`src/rtl/adder_4bit_rca_if.sv`:
```
// rtl/adder_4bit_rca_if.sv - operand/result bundle for the registered ripple-carry adder
// Defining ADDER_OVERFLOW_EN adds the registered signed-overflow flag.
interface adder_4bit_rca_if #(
  parameter int WIDTH = 4
);
  logic [WIDTH-1:0] a;
  logic [WIDTH-1:0] b;
  logic             cin;
  logic             in_valid;
  logic [WIDTH-1:0] sum;
  logic             cout;
  logic             out_valid;
`ifdef ADDER_OVERFLOW_EN
  logic             overflow;
`endif

  modport master (
    output a, b, cin, in_valid,
`ifdef ADDER_OVERFLOW_EN
    input  overflow,
`endif
    input  sum, cout, out_valid
  );

  modport slave (
    input  a, b, cin, in_valid,
`ifdef ADDER_OVERFLOW_EN
    output overflow,
`endif
    output sum, cout, out_valid
  );
endinterface

```
`src/rtl/adder_4bit_rca.sv`:
```
// rtl/adder_4bit_rca.sv - registered 4-bit ripple-carry adder built from full-adder cells
// Defining ADDER_OVERFLOW_EN adds a registered two's-complement overflow output.
module adder_4bit_rca_fa (
  input  logic a,
  input  logic b,
  input  logic c,
  output logic s,
  output logic co
);
  logic p;

  assign p  = a ^ b;
  assign s  = p ^ c;
  assign co = (a & b) | (c & p);
endmodule

module adder_4bit_rca #(
  parameter int WIDTH = 4
) (
  input  logic                clk,
  input  logic                rst,
  adder_4bit_rca_if.slave     bus
);
  logic [WIDTH:0]   c;
  logic [WIDTH-1:0] s;

  logic [WIDTH-1:0] sum_d, sum_q;
  logic             cout_d, cout_q;
  logic             out_valid_d, out_valid_q;

  // Carry enters at bit 0 and ripples upward; c[WIDTH] is the carry out.
  assign c[0] = bus.cin;

  for (genvar i = 0; i < WIDTH; i++) begin : g_stage
    adder_4bit_rca_fa u_fa (
      .a  (bus.a[i]),
      .b  (bus.b[i]),
      .c  (c[i]),
      .s  (s[i]),
      .co (c[i+1])
    );
  end

  always_comb begin
    sum_d       = sum_q;
    cout_d      = cout_q;
    out_valid_d = bus.in_valid;
    if (bus.in_valid) begin
      sum_d  = s;
      cout_d = c[WIDTH];
    end
  end

  always_ff @(posedge clk or posedge rst) begin
    if (rst) begin
      sum_q       <= '0;
      cout_q      <= 1'b0;
      out_valid_q <= 1'b0;
    end else begin
      sum_q       <= sum_d;
      cout_q      <= cout_d;
      out_valid_q <= out_valid_d;
    end
  end

  assign bus.sum       = sum_q;
  assign bus.cout      = cout_q;
  assign bus.out_valid = out_valid_q;

`ifdef ADDER_OVERFLOW_EN
  logic overflow_d, overflow_q;

  // Signed overflow: carry into the sign bit differs from carry out of it.
  always_comb begin
    overflow_d = overflow_q;
    if (bus.in_valid) begin
      overflow_d = c[WIDTH-1] ^ c[WIDTH];
    end
  end

  always_ff @(posedge clk or posedge rst) begin
    if (rst) begin
      overflow_q <= 1'b0;
    end else begin
      overflow_q <= overflow_d;
    end
  end

  assign bus.overflow = overflow_q;
`endif
endmodule

```
`src/flat_wrapper.sv`:
```
// flat-port wrapper written by rule: the top's interface ports become plain ports
module adder_4bit_rca_flat 
#(
  parameter int WIDTH = 4
)
  (clk, rst, bus_a, bus_b, bus_cin, bus_in_valid, bus_sum, bus_cout, bus_out_valid);
  adder_4bit_rca_if #(.WIDTH(WIDTH)) bus_i ();
  input  logic clk;
  input  logic rst;
  input wire logic [$bits(bus_i.a)-1:0] bus_a;
  input wire logic [$bits(bus_i.b)-1:0] bus_b;
  input wire logic [$bits(bus_i.cin)-1:0] bus_cin;
  input wire logic [$bits(bus_i.in_valid)-1:0] bus_in_valid;
  output wire logic [$bits(bus_i.sum)-1:0] bus_sum;
  output wire logic [$bits(bus_i.cout)-1:0] bus_cout;
  output wire logic [$bits(bus_i.out_valid)-1:0] bus_out_valid;
  assign bus_i.a = bus_a;
  assign bus_i.b = bus_b;
  assign bus_i.cin = bus_cin;
  assign bus_i.in_valid = bus_in_valid;
  assign bus_sum = bus_i.sum;
  assign bus_cout = bus_i.cout;
  assign bus_out_valid = bus_i.out_valid;
  adder_4bit_rca #(.WIDTH(WIDTH)) u_core (.clk(clk), .rst(rst), .bus(bus_i));
endmodule
```
`config.mk`:
```
export PLATFORM = ihp-sg13g2
export DESIGN_NAME = adder_4bit_rca_flat
export DESIGN_NICKNAME = d
export VERILOG_FILES = /design/src/rtl/adder_4bit_rca_if.sv /design/src/rtl/adder_4bit_rca.sv /design/src/flat_wrapper.sv
export SDC_FILE = /design/constraint.sdc
export NUM_CORES = 1
export LEC_CHECK = 0
export BUFFER_PORTS_ARGS = -buffer_cell sg13g2_buf_2
export CAP_MARGIN = 20
export CORE_AREA = 20 20 83 86
export DETAILED_ROUTE_END_ITERATION = 7
export DIE_AREA = 0 0 103 106
export PLACE_DENSITY = 0.36
export SETUP_SLACK_MARGIN = 0.5
export SLEW_MARGIN = 25
export SYNTH_ARGS = -nofsm -noshare
export SYNTH_HDL_FRONTEND = slang
export SYNTH_HIERARCHICAL = 1
export SYNTH_SLANG_ARGS = --single-unit
```
`constraint.sdc`:
```
create_clock -name clk -period 2.23 [get_ports clk]
set_input_delay 0 -clock clk [delete_from_list [all_inputs] [get_ports clk]]
set_output_delay 0 -clock clk [all_outputs]
set_load 0.02 [all_outputs]
```
==> impl_metrics.csv, run 1 <==
group,metric,value,unit
run_status,outcome,"finished clean",
clock_network,root_buffer,"buf_2",
clock_network,cts_tree,"done",
pwr,p_total,0.2893,mW
cells_and_area,nFillCells,287,
drt,wl_metal3,560,um
global_routing,grt.total_usage,0.01878,
sta,worst_slew_pin_slew,172.3,ps
drt,drt-metal2-wl,684,um
drt,wl_per_cell,23.94,um
drt,drt_iter0_drc,9,
pwr,ir_worst_vdd,635.5,uV
place,gp_congestion,0.4938,
drt,firstDrtPassIters,2,
floorplanning,fp.dieH,106,um
sta,slew_headroom,0.9313,
run,drv_cap,0,
sta,drv_slew,0,
drt,vias_per_cell,4.885,
setup_path,cp-start-kind,"primary input",
global_routing,grt_start_max_net_pins,7,
sta,holdWs,8.508,ps
logic_synthesis,synth_cells,32,
floorplanning,ios,18,
clock_network,postCtsHoldBufs,0,
logic_synthesis,yosys-top-cells-area,"dfrbpq_1, xnor2_1, mux2_1",
cells_and_area,finalNetCount,66,
logic_synthesis,seq_area_frac_synth,0.4894,
setup_path,critical_path_class,"primary input to register",
cells_and_area,mostFrequentLayoutCells,"buf_2, xnor2_1, nor2_1",
place,place_ws,1058,ps
sta,hold_viol,0,
floorplanning,core_area,0.003774,sq mm
logic_synthesis,synth_seq_cells,6,
sta,clock.fmax,0.9878,GHz
clock_network,cts_buffers,3,
setup_path,end_kind,"register",
setup_path,cp_data_arrival_time,1040,ps
floorplanning,fp.dieW,103,um
drt,routed_wl,1245,um
cells_and_area,final_util,0.2072,
place,placed_cells,49,
setup_path,cp_max_fo,3,
logic_synthesis,syn_area_per_cell,18.77,sq um
sta,drv_fanout,0,
logic_synthesis,synth-xor-area-share,0.1934,
sta,rsz0062_at_grt,"false",
pwr,powerDensity,370.0,mW/mm^2
logic_synthesis,synthMuxAreaShare,0.1511,
cells_and_area,area_delta_synth_final,30.21,%
clock_network,postCtsSetupRepairBufs,0,
floorplanning,start_util,0.1591,
drt,wl_metal4,0,um
floorplanning,n_tap_cell,0,
sta,layout_setup_ws,1218,ps
clock_network,cts-resized-gates,0,
logic_synthesis,syn_nets,44,
sta,layout_min_cycle_time,1012,ps
floorplanning,dieArea,0.01092,sq mm
drt,ant_nets,0,
floorplanning,row_count,16,
setup_path,crit_chain,"buf_2 -> a21oi_1 -> nor2_1 -> a21oi_1 -> nor2_1 -> a21oi_1 -> nor2_1 -> xnor2_1 -> xnor2_1 -> mux2_1",
setup_path,slowest_stage,"xnor2_1",
place,portBuffers,17,
setup_path,cp_slowest_stage_delay,130,ps
setup_path,crit_family,"simple AND/OR/NAND/NOR gates",
drt,drc_errors,0,
logic_synthesis,synth_cell_types,6,
clock_network,clock_latency,140,ps
sta,min_period_over_period,0.4540,
drt,vias,254,
global_routing,grt_pass1_vias,303,
setup_path,worstPathRequired,2260,ps
cells_and_area,final_cells,52,
logic_synthesis,synth_top_area_frac,0.4894,
logic_synthesis,yosys_warnings,8,
sta,setup_tns,0,ps
global_routing,antenna_found_initial,0,
pwr,leakage,186.7,nW
clock_network,path_clk_slew,40,ps
cells_and_area,mostFrequentLayoutCell,"buf_2",
sta,fin_skew,0,ps
place,dpl_cell_area,754.8,sq um
logic_synthesis,synth_area,600.6,sq um
logic_synthesis,yosys.area.top_type,"dfrbpq_1",
drt,highest_layer,"Metal3",
place,dp_hpwl,1069,um
logic_synthesis,synth_comb_area_leader,"XOR/XNOR gates",
logic_synthesis,synth-simple-area-share,0.09668,
cells_and_area,drive_above_1_share,0.3846,
sta,setup_viol,0,
cells_and_area,design_area,782.0,sq um
setup_path,cp_num_buf_inv,1,
clock_network,clk_path_buf_depth,2,
hold_path,hp-class,"primary input to register",
cells_and_area,diodes,0,
clock_network,cts_sinks,6,
logic_synthesis,synth-compound-area-share,0.06042,
global_routing,grt_pass1_wl,1987,um
global_routing,grt.overflow.total,0,
clock_network,htree_levels,1,
[per-layer routing]
metal,vias up,GRT usage
Metal2,104,0.05011
Metal3,0,0.02831
Metal1,150,-
Metal4,0,0
Metal5,-,0
[cell families after synthesis]
family	count (synthesis)
muxes	5
DFF	6
and+or+nand+nor	8
buffers and inverters	1
xor gates and xnor gates	8
AOI/OAI and AO/OA	4
[report_power, final]
group          total [mW]  internal [mW]  switching [mW]
Sequential          0.174          0.168         0.00563
Clock              0.0499         0.0264          0.0233
Combinational      0.0657         0.0335          0.0322
Total               0.289          0.228          0.0612
[state kept, by name, indices dropped and copies added, names as in the netlist]
name,count
u_core/bus.cout,1
u_core/bus.out_valid,1
u_core/bus.sum,4
[final cells by class]
type / instances / area, sq um / area share
Clock buffer: 3 / 27.22 / 0.03480
Inverter: 1 / 5.443 / 0.006961
Multi-Input combinational cell: 25 / 301.2 / 0.3852
Sequential cell: 6 / 293.9 / 0.3759
Timing Repair Buffer: 17 / 154.2 / 0.1972
[worst paths after layout]
kind,from,end,slack [ps],depth (start not counted)
worst max-delay path,bus_cin,u_core/bus.sum[3],1220,10
worst min-delay path,bus_in_valid,u_core/bus.out_valid,9,1
max in group asynchronous,rst,u_core/bus.sum[1],2010,2
worst max register to register,u_core/bus.sum[1],u_core/bus.sum[1],1830,1
min in group asynchronous,rst,u_core/bus.sum[2],190,2
worst min register to register,u_core/bus.sum[3],u_core/bus.sum[3],320,1
[Yosys cell counts (all sizes together)]
master	n
a21oi	4
dfrbpq	6
inv	1
mux2	5
nor2	8
xnor2	8
(Power assumes the default switching activity.)
==> run 2: changes to the inputs <==
clock period = 0.98 ns   (was 2.23 ns; I/O delays follow)
==> run 2 against run 1 <==
  * Flip-flop and latch count is the same
  * Non-clock buffer count grew 4
  * Die area is the same
  * Clock skew is the same
==> impl_metrics.csv, run 2 (synthesized netlist as in run 1, its figures left out) <==
group,metric,value,unit
setup_path,timing.rr.start,"u_core/bus.sum[2]",
sta,min_period_over_period,0.7905,
drt,wl_per_cell,22.71,um
cells_and_area,design_area,899.9,sq um
drt,vias,273,
clock_network,htree_levels,1,
clock_network,clk_path_buf_depth,2,
floorplanning,n_tap_cell,0,
setup_path,cp_data_arrival_time,810,ps
sta,fin_skew,0,ps
drt,wl_metal4,0,um
run_status,outcome,"finished clean",
cells_and_area,drive_above_1_share,0.5179,
hold_path,hp-class,"primary input to register",
global_routing,grt.total_usage,0.01811,
global_routing,grt_pass1_wl,1958,um
drt,firstDrtPassIters,2,
floorplanning,fp.dieH,106,um
sta,setup_tns,0,ps
cells_and_area,mostFrequentLayoutCell,"buf_2",
place,portBuffers,17,
clock_network,cts_sinks,6,
clock_network,postCtsHoldBufs,0,
pwr,powerDensity,761.5,mW/mm^2
global_routing,grt_pass1_vias,329,
drt,drc_errors,0,
global_routing,grt.overflow.total,0,
clock_network,cts_buffers,3,
cells_and_area,area_delta_synth_final,49.85,%
global_routing,grt_start_max_net_pins,7,
sta,slew_headroom,0.9337,
place,gp_congestion,0.4935,
clock_network,clock_latency,150,ps
clock_network,root_buffer,"buf_2",
place,dpl_cell_area,796.5,sq um
drt,ant_nets,0,
cells_and_area,final_cells,56,
drt,drt_iter0_drc,11,
floorplanning,start_util,0.1591,
setup_path,critical_path_class,"primary input to register",
floorplanning,fp.dieW,103,um
cells_and_area,largest_reg_flops,4,
pwr,ir_worst_vdd,2904,uV
sta,setup_viol,0,
sta,layout_min_cycle_time,774.7,ps
drt,drt-metal2-wl,593,um
global_routing,antenna_found_initial,0,
floorplanning,row_count,16,
setup_path,startpoint,"bus_b[0]",
cells_and_area,finalNetCount,70,
place,dp_hpwl,1053,um
sta,clock.fmax,1.291,GHz
setup_path,cp-start-kind,"primary input",
setup_path,worstPathRequired,1010,ps
cells_and_area,mostFrequentLayoutCells,"buf_2, xnor2_1, dfrbpq_1",
setup_path,cp_max_fo,3,
run,drv_cap,0,
floorplanning,ios,18,
drt,highest_layer,"Metal3",
floorplanning,dieArea,0.01092,sq mm
place,placed_cells,51,
drt,routed_wl,1272,um
setup_path,end_kind,"register",
setup_path,crit_end,"u_core/bus.sum[3]",
pwr,p_total,0.6854,mW
cells_and_area,diodes,0,
drt,vias_per_cell,4.875,
setup_path,r2r_slack,580,ps
setup_path,reg2reg_depth,1,
clock_network,cts_tree,"done",
drt,wl_metal3,678,um
sta,worst_slew_pin_slew,166.3,ps
sta,hold_viol,0,
sta,rsz0062_at_grt,"true",
floorplanning,core_area,0.003774,sq mm
sta,drv_slew,0,
setup_path,regToRegEndpoint,"u_core/bus.sum[2]",
clock_network,path_clk_slew,40,ps
sta,drv_fanout,0,
pwr,leakage,182.2,nW
-- run 2: cell type report --
type	count	area, sq um
Clock buffer	3	27.22
Fill cell	282	2874
Inverter	1	5.443
Multi-Input combinational cell	25	337.5
Sequential cell	6	293.9
Timing Repair Buffer	21	235.9
-- run 2: how the worst min path moves through the flow --
stage | start | to | cells after the start
after floorplan | bus_in_valid | u_core/bus.out_valid | 0
after global placement | bus_in_valid | u_core/bus.out_valid | 1
after detailed placement | bus_in_valid | u_core/bus.out_valid | 1
after CTS | bus_in_valid | u_core/bus.out_valid | 1
after global routing | bus_in_valid | u_core/bus.out_valid | 1
final | bus_in_valid | u_core/bus.out_valid | 1
-- run 2: metrics by stage --
step | hold slack [ps] | utilization | setup slack, ps
final | 5.196 | 0.2385 | 205.3
after global routing | 9.556 | 0.2385 | 138.6
after CTS | 8.685 | 0.2337 | 197.2
after detailed placement | 162.4 | 0.2111 | -10.89
after global placement | 163.8 | 0.2111 | -0.2819
after floorplan | 32.23 | - | 127.2
-- run 2: per-layer routing --
metal,GRT usage,vias to the layer above
Metal5,0,-
Metal4,0,0
Metal3,0.03522,0
Metal2,0.03724,115
Metal1,-,158
-- run 2: worst max-delay path: stages --
cell     delay (ps)
buf_16           50
a21oi_2          50
nor2_2           80
a21oi_2          70
nor2_2          100
a21oi_2          70
nor2_2           80
xnor2_1         100
xnor2_1         110
mux2_1          100
-- run 2: where the power goes --
part	total, mW	switching [mW]	internal (mW)
Clock	0.115	0.0551	0.0601
Combinational	0.174	0.0807	0.0930
Sequential	0.396	0.0136	0.383
-- run 2: what timing repair did --
item                       in CTS  in global routing
resized for setup               3                  3
setup buffers                   1                  1
pin swaps                       8                  6
setup endpoints to repair       4                  4
==> run 3: changes to the inputs <==
clock period = 0.8 ns   (was 0.98 ns; I/O delays follow)
==> run 3 against run 2 <==
  * Core utilization up 3.7 points
  * Sequential share of layout area decreased by 3.3 points
  * Cell count up 8.9%
  * Count of clock-buffer cells in the layout rose by 1
  * Routed wire length increased by 2.6%
  * Worst setup slack got worse by 160 ps
  * Die area unchanged
  * Worst hold slack gained 3.9 ps
  * Clock power is 37% higher
  * Register-to-register slack worse by 200 ps
  * Critical endpoint unchanged
==> impl_metrics.csv, run 3 (synthesized netlist as in run 1, its figures left out) <==
group,metric,value,unit
run_status,outcome,"finished clean",
hold_path,hp-class,"primary input to register",
drt,wl_per_cell,21.39,um
cells_and_area,mostFrequentLayoutCell,"buf_2",
setup_path,cp-start-kind,"primary input",
place,dp_hpwl,1088,um
cells_and_area,largest_reg_flops,4,
clock_network,postCtsHoldBufs,0,
hold_path,min_from,"bus_in_valid",
global_routing,grt.overflow.total,0,
sta,rsz0062_at_grt,"true",
clock_network,clock_latency,150,ps
clock_network,path_clk_slew,40,ps
pwr,clkPwrFrac,0.163,
sta,hold_viol,0,
floorplanning,ios,18,
sta,clock.fmax,1.332,GHz
cells_and_area,multiInputGateArea,341.1,sq um
setup_path,worstPathRequired,830,ps
global_routing,grt.total_usage,0.01782,
sta,setup_viol,0,
pwr,ir_worst_vdd,5116,uV
setup_path,crit_chain,"buf_16 -> a21oi_2 -> nor2_2 -> a21oi_2 -> nor2_2 -> a21oi_2 -> nor2_2 -> xnor2_1 -> xnor2_1 -> mux2_1",
pwr,p_int,0.7616,mW
pwr,p_sw,0.1994,mW
drt,routed_wl,1305,um
global_routing,grt_pass1_wl,1972,um
setup_path,cp_num_buf_inv,1,
drt,wl_metal4,0,um
setup_path,end_kind,"register",
setup_path,cp_data_arrival_time,780,ps
floorplanning,fp.dieH,106,um
pwr,p_seq_frac,0.533,
setup_path,critical_path_class,"primary input to register",
floorplanning,fp.dieW,103,um
drt,vias_per_cell,4.541,
place,place_ws,-194.4,ps
sta,layout_setup_ws,49.25,ps
floorplanning,start_util,0.1591,
sta,fin_skew,0,ps
cells_and_area,diodes,0,
pwr,powerDensity,924.5,mW/mm^2
sta,worst_slew_pin_slew,174.8,ps
clock_network,cts_sinks,6,
pwr,p_total,0.9612,mW
run,drv_cap,0,
clock_network,htree_levels,1,
pwr,leakage,178.1,nW
setup_path,cp_slowest_stage_delay,100,ps
global_routing,grt_pass1_vias,313,
floorplanning,n_tap_cell,0,
clock_network,clk_path_buf_depth,2,
drt,wl_metal3,591,um
drt,vias,277,
setup_path,r2r_slack,380,ps
setup_path,timing.rr.start,"u_core/bus.sum[1]",
sta,min_period_over_period,0.9384,
cells_and_area,nFillCells,268,
pwr,comb_power_share,0.304,
setup_path,reg2reg_depth,1,
cells_and_area,design_area,0.001040,sq mm
drt,drc_errors,0,
floorplanning,core_area,0.003774,sq mm
hold_path,min_to,"u_core/bus.out_valid",
cells_and_area,area_delta_synth_final,73.11,%
sta,layout_min_cycle_time,750.8,ps
drt,firstDrtPassIters,3,
cells_and_area,drive_above_1_share,0.6066,
setup_path,crit_family,"simple AND/OR/NAND/NOR gates",
setup_path,cp_max_fo,3,
cells_and_area,mostFrequentLayoutCells,"buf_2, xnor2_1, buf_1, buf_8, dfrbpq_2",
floorplanning,dieArea,0.01092,sq mm
floorplanning,row_count,16,
global_routing,grt_start_max_net_pins,7,
drt,drt-metal2-wl,713,um
place,gp_congestion,0.4925,
place,portBuffers,17,
drt,drt_iter0_drc,14,
pwr,swShare,0.2075,
clock_network,root_buffer,"buf_2",
clock_network,cts_tree,"done",
place,placed_cells,54,
drt,ant_nets,0,
sta,drv_fanout,0,
cells_and_area,seq_area,304.8,sq um
clock_network,cts_buffers,3,
cells_and_area,final_cells,61,
cells_and_area,final_util,0.2755,
hold_path,hold_depth,1,
sta,slew_headroom,0.9303,
cells_and_area,finalNetCount,74,
global_routing,antenna_found_initial,0,
setup_path,slowest_stage,"xnor2_1",
setup_path,regToRegEndpoint,"u_core/bus.sum[1]",
place,dpl_cell_area,820.1,sq um
sta,drv_slew,0,
## run 3: timing repair
action / 4_1_cts / 5_1_grt
endpoints found under the setup margin: 11 / 11
setup buffers: 2 / 1
pin swaps: 9 / 3
gates resized for setup: 15 / 4
## run 3: worst max path at each step
stage	startpoint	cells past startpoint	to
detailed placement	bus_cin	10	u_core/bus.sum[3]
finish	bus_b[0]	10	u_core/bus.sum[3]
floorplan	bus_cin	9	u_core/bus.sum[3]
global placement	bus_cin	10	u_core/bus.sum[3]
global route	bus_b[0]	10	u_core/bus.sum[3]
CTS	bus_b[0]	10	u_core/bus.sum[3]
## run 3: layout make-up
type,instances,area share
multi-input cells,25,0.3281
clock buffers,4,0.03316
flip-flops and latches,6,0.2932
inverters,1,0.005236
repair buffers,25,0.3403
## run 3: power by group through the flow
stage,sequential (mW),combinational (mW),clock [mW]
floorplan,0.521,0.0816,0
global placement,0.494,0.202,0
detailed placement,0.494,0.202,0
CTS,0.512,0.289,0.163
global route,0.518,0.313,0.183
finish,0.512,0.292,0.157
## run 3: metal layers
| layer | track usage | share of wire | up-vias |
|---|---|---|---|
| Metal1 | - | - | 167 |
| Metal2 | 0.04414 | 0.55 | 110 |
| Metal3 | 0.02930 | 0.45 | 0 |
| Metal4 | 0 | 0 | 0 |
| Metal5 | 0 | 0 | - |
## run 3: per-stage QoR
step           hold slack, ps  setup TNS, ps
6_report                9.134              0
5_1_grt                 6.249         -5.256
2_1_floorplan           32.23         -52.85
3_3_place_gp            164.6         -378.9
4_1_cts                 7.453              0
3_5_place_dp            161.0         -420.6
